`src/rtl/main_fsm_pkg.sv`:
```
// Shared multicycle-controller definitions.
// State encoding and datapath select codes used by the FSM and datapath.
package main_fsm_pkg;

    typedef enum logic [3:0] {
        S_FETCH    = 4'd0,
        S_DECODE   = 4'd1,
        S_MEMADR   = 4'd2,
        S_MEMRD    = 4'd3,
        S_MEMWB    = 4'd4,
        S_MEMWR    = 4'd5,
        S_EXECUTER = 4'd6,
        S_EXECUTEI = 4'd7,
        S_ALUWB    = 4'd8,
        S_BRANCH   = 4'd9,
        S_UNKNOWN  = 4'd10
    } state_t;

    localparam logic [1:0] OP_DP  = 2'b00;
    localparam logic [1:0] OP_MEM = 2'b01;
    localparam logic [1:0] OP_BR  = 2'b10;
    localparam logic [1:0] OP_UND = 2'b11;

    localparam logic [1:0] SRCA_REG    = 2'b00;
    localparam logic [1:0] SRCA_PC     = 2'b01;
    localparam logic [1:0] SRCA_ALUOUT = 2'b10;

    localparam logic [1:0] SRCB_WD   = 2'b00;
    localparam logic [1:0] SRCB_IMM  = 2'b01;
    localparam logic [1:0] SRCB_FOUR = 2'b10;

    localparam logic [1:0] RES_ALUOUT = 2'b00;
    localparam logic [1:0] RES_DATA   = 2'b01;
    localparam logic [1:0] RES_ALURES = 2'b10;

    typedef struct packed {
        logic       ir_write;
        logic       adr_src;
        logic [1:0] alu_src_a;
        logic [1:0] alu_src_b;
        logic [1:0] result_src;
        logic       alu_op;
        logic       next_pc;
        logic       reg_w;
        logic       mem_w;
        logic       branch;
        logic       instr_done;
    } ctrl_t;

endpackage

```
`src/rtl/main_fsm_outdec.sv`:
```
// Moore output table for the main controller.
// Unlisted outputs are 0; everything is 0 while disabled (in reset).
module main_fsm_outdec
    import main_fsm_pkg::*;
(
    input  state_t state,
    input  logic   enable,
    output ctrl_t  ctrl
);

    // Decode the current state into datapath controls
    always_comb begin
        ctrl = '0;
        if (enable) begin
            unique case (state)
                S_FETCH: begin
                    ctrl.ir_write   = 1'b1;
                    ctrl.next_pc    = 1'b1;
                    ctrl.alu_src_a  = SRCA_PC;
                    ctrl.alu_src_b  = SRCB_FOUR;
                    ctrl.result_src = RES_ALURES;
                end
                S_DECODE: begin
                    ctrl.alu_src_a  = SRCA_PC;
                    ctrl.alu_src_b  = SRCB_FOUR;
                    ctrl.result_src = RES_ALURES;
                end
                S_MEMADR: begin
                    ctrl.alu_src_a = SRCA_REG;
                    ctrl.alu_src_b = SRCB_IMM;
                end
                S_MEMRD: begin
                    ctrl.adr_src    = 1'b1;
                    ctrl.result_src = RES_ALUOUT;
                end
                S_MEMWB: begin
                    ctrl.result_src = RES_DATA;
                    ctrl.reg_w      = 1'b1;
                    ctrl.instr_done = 1'b1;
                end
                S_MEMWR: begin
                    ctrl.adr_src    = 1'b1;
                    ctrl.result_src = RES_ALUOUT;
                    ctrl.mem_w      = 1'b1;
                    ctrl.instr_done = 1'b1;
                end
                S_EXECUTER: begin
                    ctrl.alu_src_a = SRCA_REG;
                    ctrl.alu_src_b = SRCB_WD;
                    ctrl.alu_op    = 1'b1;
                end
                S_EXECUTEI: begin
                    ctrl.alu_src_a = SRCA_REG;
                    ctrl.alu_src_b = SRCB_IMM;
                    ctrl.alu_op    = 1'b1;
                end
                S_ALUWB: begin
                    ctrl.result_src = RES_ALUOUT;
                    ctrl.reg_w      = 1'b1;
                    ctrl.instr_done = 1'b1;
                end
                S_BRANCH: begin
                    ctrl.alu_src_a  = SRCA_ALUOUT;
                    ctrl.alu_src_b  = SRCB_IMM;
                    ctrl.result_src = RES_ALURES;
                    ctrl.branch     = 1'b1;
                    ctrl.instr_done = 1'b1;
                end
                S_UNKNOWN: begin
                    ctrl.instr_done = 1'b1;
                end
                default: ctrl = '0;
            endcase
        end
    end

endmodule

```
`src/rtl/main_fsm.sv`:
```
// Multicycle main controller: state register and next-state logic.
// Op/Funct only steer the machine in DECODE and MEMADR.
module main_fsm
    import main_fsm_pkg::*;
(
    input  logic       clk,
    input  logic       reset,
    input  logic [1:0] Op,
    input  logic [5:0] Funct,
    output logic       IRWrite,
    output logic       AdrSrc,
    output logic [1:0] ALUSrcA,
    output logic [1:0] ALUSrcB,
    output logic [1:0] ResultSrc,
    output logic       ALUOp,
    output logic       NextPC,
    output logic       RegW,
    output logic       MemW,
    output logic       Branch,
    output logic       InstrDone
);

    state_t state;
    state_t state_nxt;
    ctrl_t  ctrl;
    logic   unused_funct;

    assign unused_funct = ^Funct[4:1];

    // State register, forced to FETCH while reset is low
    always_ff @(posedge clk or negedge reset) begin
        if (!reset) begin
            state <= S_FETCH;
        end else begin
            state <= state_nxt;
        end
    end

    // Next-state selection; illegal encodings recover to FETCH
    always_comb begin
        state_nxt = S_FETCH;
        unique case (state)
            S_FETCH:  state_nxt = S_DECODE;
            S_DECODE: begin
                unique case (Op)
                    OP_DP: state_nxt = Funct[5] ? S_EXECUTEI : S_EXECUTER;
                    OP_MEM: state_nxt = S_MEMADR;
                    OP_BR: state_nxt = S_BRANCH;
                    OP_UND: state_nxt = S_UNKNOWN;
                    default: state_nxt = S_UNKNOWN;
                endcase
            end
            S_MEMADR:   state_nxt = Funct[0] ? S_MEMRD : S_MEMWR;
            S_MEMRD:    state_nxt = S_MEMWB;
            S_EXECUTER: state_nxt = S_ALUWB;
            S_EXECUTEI: state_nxt = S_ALUWB;
            S_MEMWB:    state_nxt = S_FETCH;
            S_MEMWR:    state_nxt = S_FETCH;
            S_ALUWB:    state_nxt = S_FETCH;
            S_BRANCH:   state_nxt = S_FETCH;
            S_UNKNOWN:  state_nxt = S_FETCH;
            default:    state_nxt = S_FETCH;
        endcase
    end

    main_fsm_outdec u_outdec (
        .state  (state),
        .enable (reset),
        .ctrl   (ctrl)
    );

    assign IRWrite   = ctrl.ir_write;
    assign AdrSrc    = ctrl.adr_src;
    assign ALUSrcA   = ctrl.alu_src_a;
    assign ALUSrcB   = ctrl.alu_src_b;
    assign ResultSrc = ctrl.result_src;
    assign ALUOp     = ctrl.alu_op;
    assign NextPC    = ctrl.next_pc;
    assign RegW      = ctrl.reg_w;
    assign MemW      = ctrl.mem_w;
    assign Branch    = ctrl.branch;
    assign InstrDone = ctrl.instr_done;

endmodule

```
`config.mk`:
```
export PLATFORM = ihp-sg13g2
export DESIGN_NAME = main_fsm
export DESIGN_NICKNAME = d
export VERILOG_FILES = /design/src/rtl/main_fsm_pkg.sv /design/src/rtl/main_fsm_outdec.sv /design/src/rtl/main_fsm.sv
export SDC_FILE = /design/constraint.sdc
export NUM_CORES = 1
export LEC_CHECK = 0
export BUFFER_PORTS_ARGS = -buffer_cell sg13g2_buf_2
export CAP_MARGIN = 20
export CORE_AREA = 20 20 83 86
export CTS_CLUSTER_SIZE = 4
export DETAILED_ROUTE_END_ITERATION = 10
export DIE_AREA = 0 0 103 106
export PLACE_DENSITY_LB_ADDON = 0.12
export SYNTH_ARGS = -nofsm -noshare
export SYNTH_HDL_FRONTEND = slang
export SYNTH_SLANG_ARGS = --single-unit
```
`constraint.sdc`:
```
create_clock -name clk -period 1.7 [get_ports clk]
set_input_delay 0.255 -clock clk [delete_from_list [all_inputs] [get_ports clk]]
set_output_delay 0.255 -clock clk [all_outputs]
set_load 0.02 [all_outputs]
```
==> run metrics, run 1 <==
outcome finished clean; Area Overhead vs Synth 14.6%; dpl hpwl 1490 um; Initial Util approximately a fifth; commonest non-fill, non-tap cells in the layout buf_2 (22), nor2_1 (7), nand2b_1 (6); gr usage total 2.32%; Finished Layout Cells 75; Syn Area/Cell approximately 13 um^2; Reg area 196 um^2; commonest non-fill, non-tap cell in the layout buf_2; Worst Max-Slew Pin Slew between 150 and 200 ps; Tmin final between 1000 and 1500 ps; Top Registers state (4); clock share of power under 10%; vias in the first global route between 400 and 500; Data arrival, critical path around 1000 ps; post-layout util ~22%; register area share after synthesis a little over a quarter; post-synth cell types 21; Crit path required time 1440 ps; clk slew on worst S/H paths approximately 30 ps; max-fanout violation count 0; total of max-cap violations 0; Mapped Cells between 50 and 60; largest net degree at the start of global routing 9; first-pass detailed-route iteration total 2; Metal2 GRT Util under 10%; Design Area, Final 840 um^2; RSZ-0062 raised after global routing no; Final Cycle Share about three quarters; ys flop type dfrbpq_1; Top reg by flops state; Largest register FFs 4; final setup fails 0; initial antenna violation count 0; Min-Delay Path Class input pin to flop; CP max FO 6; die area between 0.01 and 0.015 mm^2; Metal3 GRT Util just under 3%; Warnings, synthesis 1; P per Cell Area 738 mW/mm^2; Die W ~100 um; Synth Cell Area around 730 um^2; global-route Metal4 utilization 0%; core footprint roughly 0.0038 mm^2; Clock Path Buffers 2; slew margin rel. around 93%; Placed Area slightly above 800 um^2; Worst Skew approximately 1.6 ps; post-route antenna net violation count 0; share of cells above drive strength 1 a little over a third; CTS tree done; Multi-input gate area ~400 um^2; reg2reg setup slack 840 ps; DR iter-0 viols 22; Peak VDD IR 2410 uV; Pwr Total between 0.6 and 0.7 mW; Top Usage Layer GRT Metal2; antenna cells 0; crit path kind flop to primary output; Net count, final between 80 and 90; grt ovf 0; Cell Int Power between 0.3 and 0.4 mW; H-tree Lvls 1; Leak between 150 and 200 nW; gp weighted congestion around 0.49; Inst Count DP a little over 70; Die Height about 110 um; Post-CTS Hold Fix Bufs 0; # DRC 0; share of the synthesized area in the top cell type 26.7%; CTS resizes 0; Crit. Startpoint state[0]; Vias per Instance 5.33; vias 400; Logic pwr share between 50% and 60%; Seq pwr share between 30% and 40%; total CTS buffers 3; Setup crit end kind primary output; Clock Latency Late Sink about 140 ps; HP Start Funct[0]; f_max just under 800 MHz; Routed WL 1800 um; first-pass GRT wire length ~2600 um; top cells by area, synth dfrbpq_1 (27%), nand2b_1 (7.4%), nor2_1 (6.9%); # Taps 0; Final Hold Fails 0; switching share of power 41.0%; Sw Pwr 0.254 mW; Setup Buffers After CTS 0; WL per Instance approximately 24 um; Final Slew Violations 0; syn nets 65; filler instances 295; cell taking the most area after synthesis dfrbpq_1; clk root buf buf_2; PortBufs 19; Row Count 16; Yosys reg bits 4; setup TNS 0 ps; CTS sink count 4; CP Launch Type flop; Worst R2R Start state[0]; # IOs 24
==> metal layers <==
layer   share of wire (%)  vias up  routed length [um]
Metal5                  0        -                   0
Metal4                  0        0                   0
Metal3                 37        0                 661
Metal2                 63      181                1140
Metal1                  -      219                   -
==> critical path, stage by stage, from the launching register on <==
cell and delay, ps:
dfrbpq_1 240, buf_1 170, nor2b_1 180, a22oi_1 100
a21oi_1 90, buf_2 110
==> cells in the mapped netlist (all sizes together), types with 3 or more instances <==
cell	count
a21oi	4
a22oi	3
buf	7
dfrbpq	4
nand2	3
nand2b	6
nor2	7
nor2b	6
nor3	4
o21ai	3
==> final cells by class <==
cell class | count | share of cell area (%)
inverters | 2 | 1.30
repair buffers | 24 | 24.8
flip-flops and latches | 4 | 23.3
multi-input cells | 42 | 47.3
clock buffers | 3 | 3.24
==> logic make-up after synthesis <==
family | share of synthesized area [%]
AOI/OAI and AO/OA | 13.8
xor gates and xnor gates | 3.96
buffers and inverters | 19.1
DFF | 26.7
and+or+nand+nor | 36.4
==> power by group through the flow <==
| stage | clock, mW | sequential, mW | combinational [mW] |
|---|---|---|---|
| 3_5_place_dp | 0 | 0.216 | 0.354 |
| 4_1_cts | 0.0615 | 0.215 | 0.354 |
| 2_1_floorplan | 0 | 0.199 | 0.328 |
| 3_3_place_gp | 0 | 0.215 | 0.360 |
| 5_1_grt | 0.0649 | 0.222 | 0.383 |
| 6_report | 0.0591 | 0.213 | 0.348 |
==> metrics by stage <==
step	hold WS (ps)	worst slack (ps)
after floorplan	319	580
after global placement	391	543
after detailed placement	389	547
after CTS	316	390
after global routing	323	285
final	322	416
==> worst paths after layout <==
check,endpoint,cells past startpoint
min in group asynchronous,state[1],2
worst min-delay path,state[1],3
worst max-delay path,ALUSrcB[0],5
worst min register to register,state[3],2
max in group asynchronous,state[0],2
worst max register to register,state[3],4
Power figures use the tool's default switching activity.
==> run 2, diff against run 1 <==
- clock period: 1.7 -> 1.3 ns (I/O delays scaled with it)
==> run 2 against run 1 <==
Effect of this change:
- clock skew grew 1.0 ps
- sequential share of layout area shrank 0.20 points
- clock power grew 25%
- routed wire length grew 0.28%
- global-route usage grew 0.18 points
- non-clock buffer count grew 1
- first-iteration DRC count shrank 55%
- die area is the same
- power grew 31%
- critical path type unchanged
- final cell count grew 1.3%
- clock-buffer cell count is the same
- sequential cell count is the same
==> run metrics, run 2 (synthesis gave the netlist of run 1 again) <==
Die W between 100 and 150 um; outcome finished clean; Die Height about 110 um; dpl hpwl between 1500 and 2000 um; final setup fails 0; Largest register FFs 4; filler instances between 200 and 300; largest net degree at the start of global routing 8; Clock Path Buffers 2; Worst Skew between 2 and 3 ps; Placed Area 820 um^2; Tmin final 1120 ps; total of max-cap violations 0; Row Count 16; Design Area, Final approximately 850 um^2; DR iter-0 viols 10; Final Slew Violations 0; final hold slack approximately 270 ps; Data arrival, critical path around 930 ps; WL per Instance between 20 and 25 um; Final Hold Fails 0; first-pass GRT wire length 2900 um; commonest non-fill, non-tap cells in the layout buf_2 (22), nor2_1 (7), nand2b_1 (6), buf_1 (6); Inst Count DP between 70 and 80; CP Launch Type flop; max-fanout violation count 0; Initial Util between 10% and 20%; CTS sink count 4; # DRC 0; Worst Max-Slew Pin Slew ~160 ps; grt ovf 0; Peak VDD IR about 7300 uV; Final Cycle Share 86.3%; Crit path required time approximately 1100 ps; CTS resizes 0; Clock Latency Late Sink around 130 ps; Top reg by flops state; Setup Buffers After CTS 0; post-route antenna net violation count 0; Setup crit end kind primary output; slew margin rel. roughly 94%; total CTS buffers 3; CTS tree done; PortBufs 19; f_max 891 MHz; clk slew on worst S/H paths ~30 ps; CP max FO 7; Post-CTS Hold Fix Bufs 0; commonest non-fill, non-tap cell in the layout buf_2; Routed WL approximately 1800 um; clk root buf buf_2; Net count, final slightly below 90; # IOs 24; setup TNS 0 ps; initial antenna violation count 0; crit path kind flop to primary output; antenna cells 0; # Taps 0; Area Overhead vs Synth 15.6%; core footprint 0.00377 mm^2; Vias per Instance approximately 5.3; gr usage total 2.50%; share of cells above drive strength 1 roughly a third; die area between 0.01 and 0.015 mm^2; vias between 300 and 400; gp weighted congestion between 0.4 and 0.5; Finished Layout Cells 76; P per Cell Area around 960 mW/mm^2; Leak roughly 180 nW; RSZ-0062 raised after global routing no; vias in the first global route about 440; Top Registers state (4); first-pass detailed-route iteration total 4; Min-Delay Path Class input pin to flop; H-tree Lvls 1
run 2: worst paths after layout:
path	startpoint	endpoint	slack [ps]	cells past startpoint
setup / recovery	state[2]	InstrDone	180	5
hold / removal	Funct[0]	state[1]	270	3
setup reg to reg	state[1]	state[0]	500	5
hold reg to reg	state[1]	state[1]	390	3
max in group asynchronous	reset	state[2]	850	2
min in group asynchronous	reset	state[3]	430	2
run 2: power by group:
part,switching [mW],internal (mW),total (mW)
sequential,0.0456,0.240,0.285
combinational,0.256,0.196,0.452
clock,0.0288,0.0449,0.0738
run 2: routing by layer:
metal | vias to the layer above | wire [um] | global-route usage, % | share of wire (%)
Metal1 | 222 | - | - | -
Metal2 | 172 | 1100 | 6.99 | 61
Metal3 | 5 | 691 | 3.55 | 38
Metal4 | 0 | 13 | 0 | 0.72
Metal5 | - | 0 | 0 | 0
run 2: area by class of cell:
class	count	area, um^2	share of cell area, %
multi-input cells	42	397	46.9
clock buffers	3	27.2	3.21
inverters	2	10.9	1.28
repair buffers	25	216	25.5
flip-flops and latches	4	196	23.1
run 2: critical path: stages (launching register included):
cell and delay (ps):
dfrbpq_1 260, buf_1 140, xnor2_1 100, or2_1 130, a21oi_2 70, buf_2 110
run 2: per-stage QoR:
step	util (%)	setup WS, ps	total power, mW
5_1_grt	22.5	56.0	0.890
4_1_cts	22.5	160	0.827
6_report	22.5	178	0.811
2_1_floorplan	-	240	0.689
3_5_place_dp	21.7	311	0.751
3_3_place_gp	21.7	305	0.756
==> run 3, diff against run 2 <==
- clock period: 1.3 -> 1.2 ns (I/O delays scaled with it)
==> run 3 against run 2 <==
Effect of this change:
- critical path depth is 1 lower
- setup slack got worse by 88 ps
- utilization did not move
- global-route usage is 0.22 points lower
- via count down 4.8%
- routed wire length down 6.1%
- non-clock buffer count unchanged
- highest routed layer unchanged
- sequential share of layout area unchanged
- combinational power up 6.4%
- largest cell class unchanged
- die area unchanged
==> run metrics, run 3 (synthesis gave the netlist of run 1 again) <==
vias 380; CTS sink count 4; commonest non-fill, non-tap cells in the layout buf_2 (22), nor2_1 (7), nand2b_1 (6), buf_1 (6); Final Slew Violations 0; # DRC 0; CTS tree done; crit path kind flop to primary output; final hold slack roughly 250 ps; Metal4 wire length slightly above 30 um; total of max-cap violations 0; HP Start Funct[0]; dpl hpwl 1410 um; Die Height about 110 um; post-layout util about 22%; share of cells above drive strength 1 approximately a third; # Taps 0; Leak around 180 nW; Final Hold Fails 0; # IOs 24; antenna cells 0; Clock Latency Late Sink 140 ps; critical path's slowest cell dfrbpq_1; global-route Metal4 utilization 0%; Peak VDD IR approximately 3800 uV; CP max FO 8; Routed WL around 1700 um; clk slew on worst S/H paths 30 ps; Top Registers state (4); first-pass GRT wire length roughly 2600 um; first-pass detailed-route iteration total 4; CP peak stage delay ~250 ps; slew margin rel. 93.1%; sum of buffers and inverters on the critical path 2; max-fanout violation count 0; Largest register FFs 4; initial antenna violation count 0; Top reg by flops state; Metal3 wire length around 590 um; largest net degree at the start of global routing 9; vias in the first global route about 400; final setup fails 0; RSZ-0062 raised after global routing no; Min-Delay Path Class input pin to flop; DR iter-0 viols 7; filler instances 296; Clock Path Buffers 2; Die W ~100 um; gp weighted congestion roughly 0.5; PortBufs 19; Metal2 GRT Util under 10%; Pwr Total 0.876 mW; Top Usage Layer GRT Metal2; Setup Buffers After CTS 0; Crit path required time 1020 ps; Post-CTS Hold Fix Bufs 0; Metal3 GRT Util approximately 2.8%; clk root buf buf_2; core footprint ~0.0038 mm^2; Worst Skew between 0.2 and 0.3 ps; WL per Instance roughly 22 um; H-tree Lvls 1; delay-heaviest family, CP simple AND/OR/NAND/NOR gates; Initial Util 19.4%; Row Count 16; Area Overhead vs Synth 15.6%; Worst R2R Start state[1]; RR Endpoint state[0]; Finished Layout Cells 76; Tmin final approximately 1100 ps; grt ovf 0; Data arrival, critical path slightly above 900 ps; P per Cell Area 1030 mW/mm^2; Final Cycle Share approximately 93%; post-route antenna net violation count 0; gr usage total between 2 and 2.5%; Worst R2R Path Depth 5; Metal2 wire length between 1000 and 1500 um; reg2reg setup slack 400 ps; Worst Max-Slew Pin Slew ~170 ps; Inst Count DP between 70 and 80; setup TNS 0 ps; worst path cell trace buf_1 -> or2_2 -> nor3_1 -> buf_2; Vias per Instance 5.00; CP Launch Type flop; outcome finished clean; Hold Path Sink state[1]; total CTS buffers 3; CTS resizes 0; commonest non-fill, non-tap cell in the layout buf_2; Net count, final just under 90; f_max 901 MHz; Setup crit end kind primary output; die area ~0.011 mm^2; hold depth 3
==> run 3: cell counts in the layout (fill, tap and decap cells not counted) <==
Identical to the previous run, type by type.
==> run 3: worst max path at each step <==
stage / cells past startpoint / endpoint / start
finish: 4 / NextPC / state[2]
global placement: 4 / NextPC / state[2]
global route: 4 / ALUSrcB[0] / state[0]
floorplan: 4 / NextPC / state[2]
detailed placement: 4 / NextPC / state[2]
CTS: 4 / NextPC / state[2]
==> run 3: worst reg2reg max path, stage delays in order (launching register included) <==
cell and delay [ps]:
dfrbpq_1 190, buf_1 160, buf_1 150, nor2_1 60
o21ai_1 40, a21oi_1 80
==> run 3: metrics by stage <==
stage | instance area, um^2 | setup slack, ps
after floorplan | 733 | 155
after global placement | 820 | 236
after detailed placement | 820 | 232
after CTS | 847 | 74.7
after global routing | 847 | 25.5
final | 847 | 89.6
==> run 3: per-layer routing <==
layer | vias to the layer above | share of wire [%]
Metal1 | 221 | -
Metal2 | 155 | 63
Metal3 | 4 | 35
Metal4 | 0 | 1.8
Metal5 | - | 0
==> run 3: final cells by class <==
| cell class | instances | area [um^2] | share of cell area, % |
|---|---|---|---|
| flip-flops and latches | 4 | 196 | 23.1 |
| clock buffers | 3 | 27.2 | 3.21 |
| repair buffers | 25 | 216 | 25.5 |
| inverters | 2 | 10.9 | 1.28 |
| multi-input cells | 42 | 397 | 46.9 |
==> run 3: power by group <==
part	internal [mW]	switching (mW)
clock network	0.0487	0.0328
logic	0.212	0.268
registers	0.260	0.0539
